[src/rtl/game_status_tx.sv]
// game_status_tx
//   Transmit side of the inter-board game link. Local game events are latched
//   into pending flags. Each flag is sent as a 3-byte frame: HDR, PAY, CHK.
//   HDR = {4'hA, type}. CHK = HDR ^ PAY.
//   Frame types are READY=1, HIT=2, RESULT=3 and HBEAT=4.
//   Bytes go to a UART transmitter over a valid/ready handshake.
//
// Parameters
//   HEARTBEAT_CYCLES  clk cycles between heartbeat frames while game_en=1 (>=4)
//
// Ports
//   clk         in   1  system clock
//   rst         in   1  synchronous, active-high reset
//   start_game  in   1  local player ready level
//   game_en     in   1  game running level
//   donkey_hit  in   1  1-cycle pulse: unshielded barrel hit
//   health_en   in   3  remaining-health bitmap
//   donkey_win  in   1  level: Donkey reached lady
//   kong_win    in   1  level: Donkey out of health
//   tx_ready    in   1  UART TX accepts tx_data this cycle
//   tx_data     out  8  byte to UART TX
//   tx_valid    out  1  tx_data valid
//   busy        out  1  frame in progress
module game_status_tx #(
  parameter int unsigned HEARTBEAT_CYCLES = 6_500_000
) (
  input  logic       clk,
  input  logic       rst,
  input  logic       start_game,
  input  logic       game_en,
  input  logic       donkey_hit,
  input  logic [2:0] health_en,
  input  logic       donkey_win,
  input  logic       kong_win,
  input  logic       tx_ready,
  output logic [7:0] tx_data,
  output logic       tx_valid,
  output logic       busy
);

  localparam int unsigned CNT_W = $clog2(HEARTBEAT_CYCLES);
  localparam logic [CNT_W-1:0] CNT_LAST = CNT_W'(HEARTBEAT_CYCLES - 1);

  localparam logic [3:0] T_READY  = 4'd1;
  localparam logic [3:0] T_HIT    = 4'd2;
  localparam logic [3:0] T_RESULT = 4'd3;
  localparam logic [3:0] T_HBEAT  = 4'd4;

  typedef enum logic [1:0] {S_IDLE, S_HDR, S_PAY, S_CHK} state_t;

  state_t           state_q, state_d;
  logic             start_q, start_d;
  logic             win_q, win_d;
  logic             ready_p_q, ready_p_d;
  logic             hit_p_q, hit_p_d;
  logic             result_p_q, result_p_d;
  logic             hb_p_q, hb_p_d;
  logic [CNT_W-1:0] hb_cnt_q, hb_cnt_d;
  logic [3:0]       type_q, type_d;
  logic [7:0]       pay_q, pay_d;
  logic [7:0]       tx_data_q, tx_data_d;
  logic             tx_valid_q, tx_valid_d;

  logic take_ready, take_hit, take_result, take_hb;

  // FSM next state and byte sequencing. In IDLE the highest-priority
  // pending flag is taken and its payload is snapshotted from the live
  // inputs. Later input changes cannot corrupt a frame that is in flight.
  always_comb begin
    state_d     = state_q;
    type_d      = type_q;
    pay_d       = pay_q;
    tx_data_d   = tx_data_q;
    tx_valid_d  = tx_valid_q;
    take_ready  = 1'b0;
    take_hit    = 1'b0;
    take_result = 1'b0;
    take_hb     = 1'b0;
    case (state_q)
      S_IDLE: begin
        if (result_p_q) begin
          take_result = 1'b1;
          type_d      = T_RESULT;
          pay_d       = {6'b0, kong_win, donkey_win};
        end else if (hit_p_q) begin
          take_hit = 1'b1;
          type_d   = T_HIT;
          pay_d    = {5'b0, health_en};
        end else if (ready_p_q) begin
          take_ready = 1'b1;
          type_d     = T_READY;
          pay_d      = {7'b0, start_game};
        end else if (hb_p_q) begin
          take_hb = 1'b1;
          type_d  = T_HBEAT;
          pay_d   = {game_en, 4'b0, health_en};
        end
        if (result_p_q || hit_p_q || ready_p_q || hb_p_q) begin
          tx_data_d  = {4'hA, type_d};
          tx_valid_d = 1'b1;
          state_d    = S_HDR;
        end
      end
      // tx_valid is high in every non-idle state, so tx_ready alone
      // completes the handshake.
      S_HDR: begin
        if (tx_ready) begin
          tx_data_d = pay_q;
          state_d   = S_PAY;
        end
      end
      S_PAY: begin
        if (tx_ready) begin
          tx_data_d = {4'hA, type_q} ^ pay_q;
          state_d   = S_CHK;
        end
      end
      S_CHK: begin
        if (tx_ready) begin
          tx_valid_d = 1'b0;
          state_d    = S_IDLE;
        end
      end
      default: begin
        tx_valid_d = 1'b0;
        state_d    = S_IDLE;
      end
    endcase
  end

  // Event detection and the pending flags. The OR with a new event comes
  // after the clear. An event in the same cycle as its flag is consumed
  // therefore queues a fresh frame.
  always_comb begin
    start_d    = start_game;
    win_d      = donkey_win | kong_win;
    ready_p_d  = (ready_p_q & ~take_ready) | (start_game ^ start_q);
    hit_p_d    = (hit_p_q & ~take_hit) | donkey_hit;
    result_p_d = (result_p_q & ~take_result) | (win_d & ~win_q);
    hb_p_d     = (hb_p_q & ~take_hb) | (game_en && (hb_cnt_q == CNT_LAST));
    if (!game_en || (hb_cnt_q == CNT_LAST)) begin
      hb_cnt_d = '0;
    end else begin
      hb_cnt_d = hb_cnt_q + CNT_W'(1);
    end
  end

  always_ff @(posedge clk) begin
    if (rst) begin
      state_q    <= S_IDLE;
      start_q    <= 1'b0;
      win_q      <= 1'b0;
      ready_p_q  <= 1'b0;
      hit_p_q    <= 1'b0;
      result_p_q <= 1'b0;
      hb_p_q     <= 1'b0;
      hb_cnt_q   <= '0;
      type_q     <= 4'd0;
      pay_q      <= 8'd0;
      tx_data_q  <= 8'd0;
      tx_valid_q <= 1'b0;
    end else begin
      state_q    <= state_d;
      start_q    <= start_d;
      win_q      <= win_d;
      ready_p_q  <= ready_p_d;
      hit_p_q    <= hit_p_d;
      result_p_q <= result_p_d;
      hb_p_q     <= hb_p_d;
      hb_cnt_q   <= hb_cnt_d;
      type_q     <= type_d;
      pay_q      <= pay_d;
      tx_data_q  <= tx_data_d;
      tx_valid_q <= tx_valid_d;
    end
  end

  assign tx_data  = tx_data_q;
  assign tx_valid = tx_valid_q;
  assign busy     = (state_q != S_IDLE);

endmodule
[config.mk]
export PLATFORM = ihp-sg13g2
export DESIGN_NAME = game_status_tx
export DESIGN_NICKNAME = d
export VERILOG_FILES = /design/src/rtl/game_status_tx.sv
export SDC_FILE = /design/constraint.sdc
export NUM_CORES = 1
export LEC_CHECK = 0
export ABC_AREA = 1
export BUFFER_PORTS_ARGS = -buffer_cell sg13g2_buf_4
export CORE_ASPECT_RATIO = 0.6
export CORE_UTILIZATION = 50
export DETAILED_ROUTE_END_ITERATION = 16
export PLACE_DENSITY_LB_ADDON = 0.1
export SYNTH_ARGS = -nofsm -noshare
export SYNTH_HDL_FRONTEND = slang
export SYNTH_SLANG_ARGS = --single-unit
[constraint.sdc]
create_clock -name clk -period 1.6 [get_ports clk]
set_input_delay 0.32 -clock clk [delete_from_list [all_inputs] [get_ports clk]]
set_output_delay 0.32 -clock clk [all_outputs]
set_load 0.005 [all_outputs]
Word level (Yosys, flattened, before mapping)
Index checks and enable logic that the tools add are counted.
Storage, ports and cells
  flip-flop bits (word level): 52
  latch bits: 0
  RAM bits: 0
  bits in read-only memories: 0
  word-level logic and storage cells: 88
  memories: 0
Cells by class
  add/sub/neg operators: 1
  multiply operators: 0
  divide/modulo/power cells: 0
  order comparisons: 0
  eq/ne operators: 8
  shift operators: 0
  muxes and demuxes: 34
  bitwise operators: 17
  reductions and logical operators: 16
Operator list (number)
  $mux W8: 7
  $pmux W8 S3: 1
  $add A23 B1 Y23 const B: 1
  $eq A23 B23 Y1 const B: 1
  $mux W1: 16
  $mux W4: 4
  $mux W2: 4
  $ne A2 B2 Y1 const B: 4
  $pmux W2 S4: 1
  $reduce_and A4 Y1: 2
  $xor A8 B8 Y8: 1
  $and A1 B1 Y1: 5
  $not A1 Y1: 5
  $or A1 B1 Y1: 5
  $eq A2 B2 Y1 const B: 2
  $logic_or A1 B1 Y1: 4
  $reduce_bool A2 Y1: 2
  $reduce_bool A4 Y1: 1
  $reduce_and A3 Y1: 1
  $reduce_bool A3 Y1: 1
  $eq A2 B1 Y1 const B: 1
  $logic_not A2 Y1: 1
  $pmux W1 S2: 1
  $reduce_and A2 Y1: 1
  other kinds (4): 4

Logic depth before layout (Yosys ltp)
Gate-level depths: netlist (run 1).
  depth after elaboration: 8
  mapped depth: 11
  mapped depth without buffers: 11

Worst setup path before layout (run 1)
No wires, ideal clock.
  path type: register to register
  from: reg hb_cnt_q[0]
  to: reg hb_cnt_q[21]
  library setup time: 0.117 ns
  data arrival time: 1.361 ns
  path slack: 0.121 ns
  stages on the path, launching flop included: 12
  buffers on the path: 0
  period minus slack after synthesis: 1.479 ns
  cell sequence: dfrbpq_1 > nand2_2 > nor3_2 > nand4_1 > nor3_2 > nand3_1 > nor3_2 > nand3_1 > nor3_2 > nand3_1 > nand2_1 > nor2_1
On the way
  cells in the longest elaborated chain, start to end: 3
  elaborated cells between the ends (all ways): 4
Ends and longest elaborated chain
  start, declared: line 58  | logic [CNT_W-1:0] hb_cnt_q, hb_cnt_d;
  start signal, assigned: line 170  | hb_cnt_q <= hb_cnt_d;
  parallel branches: the longest is 3 deep, another holds $add A23 B1 Y23
Several ways; the timed one is not identified.
A chain may end at the register's enable or synchronous reset.

Worst setup path in the final report (run 1)
Same ends and word-level chain as after synthesis.

==> results of run 1 <==
## cell type report
cell class | count | area [sq um] | area share [%]
clock buffer | 9 | 131 | 2.63
timing repair buffer | 36 | 403 | 8.10
multi-input combinational | 172 | 1560 | 31.3
inverter | 49 | 267 | 5.36
clock inverter | 2 | 10.9 | 0.219
sequential | 46 | 2260 | 45.4
tie | 48 | 348 | 7.00
## sequential cells by signal (all words and copies together) (netlist names)
| name | count |
|---|---|
| hb_cnt_q | 23 |
| hb_p_q | 1 |
| hit_p_q | 1 |
| pay_q | 4 |
| ready_p_q | 1 |
| result_p_q | 1 |
| start_q | 1 |
| state_q | 2 |
| tx_data | 6 |
| tx_valid | 1 |
| type_q | 4 |
| win_q | 1 |
## what timing repair did
action | 4_1_cts | 5_1_grt
gates resized for setup | 0 | 11
setup endpoints to repair | 0 | 8
setup buffers | 0 | 4
## placed cells by master, fill, tap and decap left out
| master | n |
|---|---|
| sg13g2_inv_1 | 51 |
| sg13g2_tiehi | 46 |
| sg13g2_nor2_1 | 44 |
| sg13g2_dfrbpq_1 | 43 |
| sg13g2_buf_4 | 28 |
| sg13g2_o21ai_1 | 23 |
| sg13g2_nand2_1 | 20 |
| sg13g2_nor3_1 | 20 |
| sg13g2_a21oi_1 | 20 |
| sg13g2_buf_1 | 15 |
| sg13g2_nand3_1 | 11 |
| sg13g2_nor3_2 | 6 |
| sg13g2_nand4_1 | 6 |
| sg13g2_nor2b_1 | 5 |
| sg13g2_nor4_1 | 4 |
| sg13g2_xnor2_1 | 3 |
| sg13g2_dfrbpq_2 | 3 |
| sg13g2_a221oi_1 | 2 |
| sg13g2_nor2_2 | 2 |
| sg13g2_tielo | 2 |
| sg13g2_buf_2 | 2 |
| sg13g2_nand2_2 | 1 |
| sg13g2_nor2b_2 | 1 |
| sg13g2_a22oi_1 | 1 |
| sg13g2_a21oi_2 | 1 |
| sg13g2_a21o_1 | 1 |
| sg13g2_and3_1 | 1 |
## synth_stat cells
library cell	number	share of area (%)
sg13g2_nand4_1	6	1.6
sg13g2_buf_1	6	1.1
sg13g2_a21o_1	1	0.31
sg13g2_nand2_2	1	0.27
sg13g2_nor3_2	4	1.6
sg13g2_xnor2_1	3	1.1
sg13g2_a21oi_1	21	4.6
sg13g2_nor4_1	4	1.1
sg13g2_nor2b_1	6	1.3
sg13g2_a22oi_1	1	0.26
sg13g2_nor2_1	46	8.1
sg13g2_nand2_1	20	3.5
sg13g2_a221oi_1	2	0.71
sg13g2_tielo	1	0.18
sg13g2_dfrbpq_1	46	55
sg13g2_and3_1	1	0.31
sg13g2_tiehi	1	0.18
sg13g2_nand3_1	11	2.4
sg13g2_o21ai_1	23	5.1
sg13g2_nor3_1	22	4.9
sg13g2_inv_1	49	6.5
## worst max path at each step
stage	cells after the start	to	start
finish	12	hb_cnt_q[21]	hb_cnt_q[0]
global route	12	hb_cnt_q[21]	hb_cnt_q[0]
CTS	11	hb_cnt_q[21]	hb_cnt_q[0]
detailed placement	11	hb_cnt_q[21]	hb_cnt_q[0]
global placement	11	hb_cnt_q[21]	hb_cnt_q[2]
floorplan	11	hb_cnt_q[21]	hb_cnt_q[0]
## critical path: cells and delay by family, from the launching register on
| kind | cells | cell delay [ns] |
|---|---|---|
| buffers and inverters | 1 | 0.10 |
| DFF | 1 | 0.20 |
| and+or+nand+nor | 11 | 1.10 |
## power breakdown
part	internal [mW]	switching (mW)
sequential	1.65	0.0374
clock	0.210	0.253
combinational	0.112	0.153
total	1.97	0.443
## metal layers
layer   track usage [%]  vias to the layer above
Metal1                -                     1059
Metal2             13.7                      778
Metal3             10.6                       10
Metal4                0                        0
Metal5                0                        -
## cell families after synthesis
family / count (synthesis) / share of synthesized area [%]
simple gates: 121 / 25.1
buf+inv: 55 / 7.56
compound gates: 48 / 11.0
flops: 46 / 54.9
xor+xnor: 3 / 1.06
other cells: 2 / 0.354
==> parameters.txt, run 1 <==
Parameter                              Value

Clock network
  TritonCTS clock tree ... done
  Number of clock sinks ... 46
  CTS root buf ... sg13g2_buf_4
  Number of buffers inserted by hold repair at cts ... 0
  Worst-path clk slew ... 0.05 ns
  Deepest clock path buffer count ... 2
  Number of levels in the clock H-tree ... 3
  Clock insertion delay at the later pin of the skew report ... 0.24 ns
  Number of clock buffers inserted by TritonCTS ... 9

Min path
  Worst Hold Path EP ... tx_data[3]
  Start point of the worst min-delay path ... rst
  Worst min path class ... in -> reg
  Number of cells on the worst hold path ... 2

Worst setup path
  Start of the worst register-to-register path ... hb_cnt_q[0]
  Worst path max stage delay ... 0.20 ns
  Critical Path End Type ... flip-flop
  Crit start category ... flip-flop
  Worst setup path category ... reg -> reg
  Data required, critical path ... 1.72 ns
  Cell repeated most along the worst path ... sg13g2_nor3_2
  Reg-to-reg slack, setup ... 0.08 ns
  R2r worst-path depth ... 12
  Largest fanout on the critical path ... 4
  End of the worst register-to-register path ... hb_cnt_q[21]
  Cell at the slowest stage of the critical path ... sg13g2_dfrbpq_2
  Ordered list of cells on the worst path ... nand2_2, nor3_2, nand4_1, nor3_2, nand3_1, nor3_2, nand3_1, buf_4, nor3_2, nand3_1, nand2_1, nor2_1
  CP arrival ... 1.64 ns

Status
  Run status ... completed

Synthesis
  Synth unique cells ... 21
  Synthesis-stage register bit count ... 46
  Number of warning messages in the yosys log ... 1
  Cells after synthesis ... 275
  Fraction of the yosys area taken by sequential cells ... 54.9%
  Post-synthesis instance area ... 0.00410 sq mm
  Mapped Avg Cell Area ... 14.9 sq um

Global routing
  Number of global-route vias before repair ... 1997
  Pin count of the biggest net entering global routing ... 9
  First-pass GRT wire length ... 11000 um
  Number of antenna violations at the first check in global routing ... 0
  Total congestion overflow after global routing ... 0
  Aggregate global-route resource usage ... 5.98%

Placement
  Dpl hpwl ... 5010 um
  Global placer's final weighted congestion ... 0.485
  Port Buf Inserts ... 18
  Cell area after placement ... 0.00476 sq mm
  Count of placed standard cells including taps ... 347
  Pre-CTS setup slack ... 0.0385 ns

STA
  Total setup violations reported at the end of the flow ... 0
  Number of max-fanout violations in the final report ... 0
  Sum of negative setup slack ... 0 ns
  Pins over their slew limit ... 0
  Tightest Pin Transition ... 0.294 ns
  Final Cycle Share ... 95.0%
  Relative slew slack ... 88.3%
  Post-route clock skew ... 0.00564 ns
  Fmax ... 658 MHz
  Unrepaired setup endpoints after global routing ... yes
  Smallest hold slack ... 0.233 ns
  Number of hold violations in the final report ... 0
  Tmin final ... 1.52 ns
  Final Worst Setup Slack ... 0.0800 ns

Detailed routing
  Total via count in the routed design ... 1847
  Drt first-iter violations ... 32
  Wl on Metal2 ... 3150 um
  Residual DRC count ... 0
  Router iterations before antenna repair ... 4
  Uppermost metal layer occupied by signal nets ... Metal4
  Post-detailed-route via-to-cell ratio ... 5.10
  Routed wire per std cell ... 17.7 um
  Wirelength, routed ... 6420 um
  WL Metal3 ... 3240 um
  Antenna Violating Nets Remaining ... 0
  Metal4 Routed Length ... 31 um

Power and ir drop
  Worst supply voltage drop on vdd ... 0.00430 V
  LEAKAGE ... 206 nW
  Final total power ... 2.41 mW
  Total power divided by cell area ... 485 mW/mm^2

Floorplanning
  Total Die Area ... 0.0160 sq mm
  I/O pin count ... 21
  Initial standard-cell utilization of the core ... 51.7%
  Chip height ... 105 um
  Tap cell count ... 0
  Number of cell rows ... 18
  Placeable Area ... 0.00794 sq mm
  DIE WIDTH ... 152 um

Finish
  Layout-stage area growth over the synthesis result ... 21.2%
  Finished Core Util ... 62.7%
  Post-route insts no fill ... 362
  Final cell area excluding filler cells ... 0.00498 sq mm
  Post-layout nets ... 373
  Fraction of final layout cells with drive strength greater than 1 ... 12.2%
  Ant. Diodes ... 0
  Fill count ... 419

Flow run
  Max-capacitance violation count ... 0
(Power assumes the default switching activity.)
==> inputs of run 2 (changes only) <==
--- a/config.mk
+++ b/config.mk
@@ -10,7 +10,9 @@
 export CORE_ASPECT_RATIO = 0.6
 export CORE_UTILIZATION = 50
 export DETAILED_ROUTE_END_ITERATION = 16
+export MAX_ROUTING_LAYER = Metal4
 export PLACE_DENSITY_LB_ADDON = 0.1
 export SYNTH_ARGS = -nofsm -noshare
 export SYNTH_HDL_FRONTEND = slang
 export SYNTH_SLANG_ARGS = --single-unit
+export TNS_END_PERCENT = 30
==> parameters.txt, run 2 (synthesis gave the netlist of run 1 again) <==
Parameter                              Value

Status
  Run status ... completed

Finish
  Ant. Diodes ... 0
  Register name with the most flops ... hb_cnt_q
  Most common cell after layout, fill and taps aside ... sg13g2_inv_1
  Final cell area excluding filler cells ... 0.00494 sq mm
  Number of flip-flops under the largest register name ... 23
  Post-layout nets ... 371
  Most frequent cells in the layout ... 51 x sg13g2_inv_1, 46 x sg13g2_tiehi, 45 x sg13g2_nor2_1
  Finished Core Util ... 62.3%
  Fraction of final layout cells with drive strength greater than 1 ... 10.8%
  Layout-stage area growth over the synthesis result ... 20.4%
  Post-route insts no fill ... 360

Detailed routing
  Post-detailed-route via-to-cell ratio ... 5.13
  Metal4 Routed Length ... 91 um
  Wirelength, routed ... 6370 um
  WL Metal3 ... 3250 um
  Residual DRC count ... 0
  Wl on Metal2 ... 3030 um
  Antenna Violating Nets Remaining ... 0
  Total via count in the routed design ... 1848
  Routed wire per std cell ... 17.7 um
  Drt first-iter violations ... 36
  Router iterations before antenna repair ... 4

STA
  Unrepaired setup endpoints after global routing ... yes
  Relative slew slack ... 88.3%
  Total setup violations reported at the end of the flow ... 0
  Pins over their slew limit ... 0
  Tmin final ... 1.53 ns
  Number of max-fanout violations in the final report ... 0
  Number of hold violations in the final report ... 0
  Tightest Pin Transition ... 0.295 ns
  Final Cycle Share ... 95.9%
  Post-route clock skew ... 0.00551 ns
  Fmax ... 652 MHz

Worst setup path
  Worst setup path category ... reg -> reg
  CP arrival ... 1.65 ns
  Critical Path End Type ... flip-flop
  Data required, critical path ... 1.72 ns
  Crit start category ... flip-flop
  R2r worst-path depth ... 12
  Buffering stage count on the worst path with inverters included ... 1
  Worst path max stage delay ... 0.20 ns
  Ordered list of cells on the worst path ... nand2_2, nor3_2, nand4_1, nor3_2, nand3_1, nor3_2, nand3_1, buf_4, nor3_2, nand3_1, nand2_1, nor2_1
  Largest fanout on the critical path ... 4
  Cell at the slowest stage of the critical path ... sg13g2_dfrbpq_2
  Cell repeated most along the worst path ... sg13g2_nor3_2
  Number of logic stages on the critical path including buffering ... 12
  CP top delay family ... simple AND/OR/NAND/NOR gates

Placement
  Port Buf Inserts ... 18
  Global placer's final weighted congestion ... 0.599
  Dpl hpwl ... 5010 um
  Count of placed standard cells including taps ... 347
  Cell area after placement ... 0.00476 sq mm

Floorplanning
  Chip height ... 105 um
  Number of cell rows ... 18
  Tap cell count ... 0
  Placeable Area ... 0.00794 sq mm
  Initial standard-cell utilization of the core ... 51.7%
  Total Die Area ... 0.0160 sq mm
  I/O pin count ... 21
  DIE WIDTH ... 152 um

Clock network
  Number of buffers inserted by hold repair at cts ... 0
  Deepest clock path buffer count ... 2
  Clock insertion delay at the later pin of the skew report ... 0.23 ns
  Number of clock buffers inserted by TritonCTS ... 9
  Number of levels in the clock H-tree ... 3
  CTS root buf ... sg13g2_buf_4
  Worst-path clk slew ... 0.05 ns
  Number of clock sinks ... 46
  TritonCTS clock tree ... done

Min path
  Number of cells on the worst hold path ... 2
  Worst min path class ... in -> reg

Power and ir drop
  LEAKAGE ... 207 nW
  Worst supply voltage drop on vdd ... 0.00430 V
  Total power divided by cell area ... 488 mW/mm^2
  Final total power ... 2.41 mW

Global routing
  First-pass GRT wire length ... 11000 um
  Total congestion overflow after global routing ... 0
  Pin count of the biggest net entering global routing ... 9
  Aggregate global-route resource usage ... 8.42%
  Number of antenna violations at the first check in global routing ... 0
  Number of global-route vias before repair ... 2014

Flow run
  Max-capacitance violation count ... 0
==> run 2: area by class of cell <==
cell class              count  area, sq um
clock inverters             2         10.9
fillers                   422         2990
clock buffers               9          131
multi-input cells         172         1540
repair buffers             34          385
flip-flops and latches     46         2260
inverters                  49          267
tie cells                  48          348
==> run 2: timing repair <==
item / CTS / global route
resized for setup: 0 / 6
endpoints found under the setup margin: 0 / 9
setup buffers: 0 / 2
hold endpoints to repair: 0 / 0
==> run 2: worst reg2reg max path, delay by kind of cell, from the launching register on <==
kind                   cells  stage delay (ns)
DFF                        1             0.20
buffers and inverters      1             0.10
and+or+nand+nor           11             1.12
==> run 2: per-stage QoR <==
step                      TNS, ns  setup WS (ns)  hold slack (ns)
after global placement          0          0.154            0.252
after floorplan                 0          0.121            0.246
after global routing       -0.177        -0.0674            0.225
after CTS                       0         0.0299            0.228
final                           0         0.0663            0.237
after detailed placement        0         0.0385            0.255
==> run 2: worst paths after layout <==
path	from	endpoint	slack [ns]
hold reg to reg	win_q	result_p_q	0.26
setup reg to reg	hb_cnt_q[0]	hb_cnt_q[21]	0.07
hold / removal	rst	tx_data[3]	0.24
setup / recovery	hb_cnt_q[0]	hb_cnt_q[21]	0.07
==> run 2: metal layers <==
metal   track usage, %  part of all wire [%]  vias up
Metal1               -                     -     1051
Metal5               -                     0        -
Metal2            13.7                    48      773
Metal3            10.6                    51       24
Metal4               0                   1.4        0
==> run 2: where the power goes <==
group / total [mW] / internal, mW / switching, mW
registers: 1.68 / 1.65 / 0.0370
logic: 0.265 / 0.112 / 0.153
clock network: 0.464 / 0.211 / 0.253
total: 2.41 / 1.97 / 0.444
==> inputs of run 3 (changes only) <==
--- a/config.mk
+++ b/config.mk
@@ -12,6 +12,7 @@
 export DETAILED_ROUTE_END_ITERATION = 16
 export MAX_ROUTING_LAYER = Metal4
 export PLACE_DENSITY_LB_ADDON = 0.1
+export SETUP_SLACK_MARGIN = 0.4
 export SYNTH_ARGS = -nofsm -noshare
 export SYNTH_HDL_FRONTEND = slang
 export SYNTH_SLANG_ARGS = --single-unit
==> parameters.txt, run 3 (synthesis gave the netlist of run 1 again) <==
Parameter                              Value

Global routing
  Total congestion overflow after global routing ... 0
  Number of antenna violations at the first check in global routing ... 0
  Number of global-route vias before repair ... 2063
  Pin count of the biggest net entering global routing ... 9
  Aggregate global-route resource usage ... 8.60%
  First-pass GRT wire length ... 11300 um

Power and ir drop
  Switching power of the nets ... 446 uW
  Final total power ... 2.44 mW
  Sequential group share of total power ... 69.2%
  Internal power ... 1.99 mW
  Share of power burned in the clock network ... 18.7%
  Total power divided by cell area ... 456 mW/mm^2
  Switching Share ... 18.3%
  LEAKAGE ... 179 nW
  Worst supply voltage drop on vdd ... 0.0119 V
  Combinational share of power ... 12.1%

Detailed routing
  Wirelength, routed ... 7160 um
  Drt first-iter violations ... 80
  Residual DRC count ... 0
  Post-detailed-route via-to-cell ratio ... 5.16
  Router iterations before antenna repair ... 4
  Total via count in the routed design ... 2042
  Routed wire per std cell ... 18.1 um
  Antenna Violating Nets Remaining ... 0

Flow run
  Max-capacitance violation count ... 0

STA
  Final Cycle Share ... 95.7%
  Relative slew slack ... 90.3%
  Tmin final ... 1.53 ns
  Fmax ... 653 MHz
  Post-route clock skew ... 0.00568 ns
  Total setup violations reported at the end of the flow ... 0
  Pins over their slew limit ... 0
  Smallest hold slack ... 0.242 ns
  Number of max-fanout violations in the final report ... 0
  Tightest Pin Transition ... 0.244 ns
  Number of hold violations in the final report ... 0
  Unrepaired setup endpoints after global routing ... yes

Placement
  Port Buf Inserts ... 18
  Dpl hpwl ... 5130 um
  Global placer's final weighted congestion ... 0.597
  Count of placed standard cells including taps ... 348

Finish
  Most common cell after layout, fill and taps aside ... sg13g2_tiehi
  Fill count ... 432
  Post-layout nets ... 407
  Fraction of final layout cells with drive strength greater than 1 ... 18.9%
  Area of the multi-input gates ... 0.00163 sq mm
  Post-route insts no fill ... 396
  Ant. Diodes ... 0
  Register name with the most flops ... hb_cnt_q
  Layout-stage area growth over the synthesis result ... 30.2%
  Most frequent cells in the layout ... 46 x sg13g2_tiehi, 45 x sg13g2_inv_1, 41 x sg13g2_dfrbpq_1, 41 x sg13g2_buf_1, 37 x sg13g2_nor2_1
  Number of flip-flops under the largest register name ... 23
  Finished Core Util ... 67.3%
  FF+latch area ... 0.00226 sq mm

Floorplanning
  I/O pin count ... 21
  Total Die Area ... 0.0160 sq mm
  Placeable Area ... 0.00794 sq mm
  Chip height ... 105 um
  DIE WIDTH ... 152 um
  Number of cell rows ... 18
  Tap cell count ... 0
  Initial standard-cell utilization of the core ... 51.7%

Worst setup path
  R2r worst-path depth ... 12
  Largest fanout on the critical path ... 3
  Data required, critical path ... 1.72 ns
  End of the worst register-to-register path ... hb_cnt_q[21]
  Cell repeated most along the worst path ... sg13g2_nor3_2
  Worst setup path category ... reg -> reg
  Worst path max stage delay ... 0.19 ns
  Endpoint of the most critical setup path ... hb_cnt_q[21]
  CP top delay family ... simple AND/OR/NAND/NOR gates
  Cell at the slowest stage of the critical path ... sg13g2_dfrbpq_1
  Number of logic stages on the critical path including buffering ... 12
  Reg-to-reg slack, setup ... 0.07 ns
  Buffering stage count on the worst path with inverters included ... 1
  Ordered list of cells on the worst path ... nand2_2, nor3_2, nand4_1, nor3_2, nand3_1, nor3_2, nand3_1, buf_4, nor3_2, nand3_1, nand2_1, nor2_1
  Start of the worst register-to-register path ... hb_cnt_q[1]
  Critical Path End Type ... flip-flop
  CP arrival ... 1.66 ns
  Crit start category ... flip-flop
  Crit path launch ... hb_cnt_q[1]

Clock network
  Worst-path clk slew ... 0.05 ns
  Clock insertion delay at the later pin of the skew report ... 0.23 ns
  TritonCTS clock tree ... done
  Number of clock buffers inserted by TritonCTS ... 9
  Number of levels in the clock H-tree ... 3
  CTS root buf ... sg13g2_buf_4
  Number of clock sinks ... 46
  Deepest clock path buffer count ... 2

Status
  Run status ... completed

Min path
  Worst min path class ... in -> reg
  Number of cells on the worst hold path ... 2
==> run 3: cell type report <==
type	instances	area share, %
Tie cell	48	6.52
Clock inverter	2	0.204
Clock buffer	9	2.44
Timing Repair Buffer	70	12.8
Sequential cell	46	42.3
Multi-Input combinational cell	172	30.5
Inverter	49	5.20
==> run 3: worst min-delay path by stage <==
stage                from    endpoint  slack, ns
finish                rst  tx_data[7]       0.24
global route          rst  tx_data[7]       0.23
CTS                   rst  tx_data[3]       0.24
detailed placement  win_q  result_p_q       0.26
global placement    win_q  result_p_q       0.25
floorplan           win_q  result_p_q       0.25
==> run 3: stage by stage <==
stage          worst slack [ns]  cell area (sq um)  setup TNS, ns
4_1_cts                  0.0947               5150              0
2_1_floorplan             0.126               4450              0
3_3_place_gp              0.119               4770              0
6_report                 0.0684               5340              0
3_5_place_dp             0.0810               4770              0
5_1_grt                 -0.0699               5340         -0.301
==> run 3: repair_timing <==
action,CTS,global route
setup buffers,28,9
gates resized for setup,6,35
endpoints found under the setup margin,29,36
hold buffers,0,0
pin swaps,2,12
==> run 3: per-layer routing <==
layer | part of all wire (%) | GRT usage, % | routed length (um)
Metal3 | 47 | 10.9 | 3400
Metal5 | 0 | - | 0
Metal4 | 2.0 | 0 | 141
Metal2 | 51 | 14.0 | 3620
==> run 3: power by group through the flow <==
stage | registers (mW) | logic [mW] | clock network [mW]
CTS | 1.68 | 0.284 | 0.467
detailed placement | 1.70 | 0.267 | 0
global placement | 1.70 | 0.261 | 0
finish | 1.69 | 0.295 | 0.456
global route | 1.69 | 0.337 | 0.508
floorplan | 1.70 | 0.153 | 0
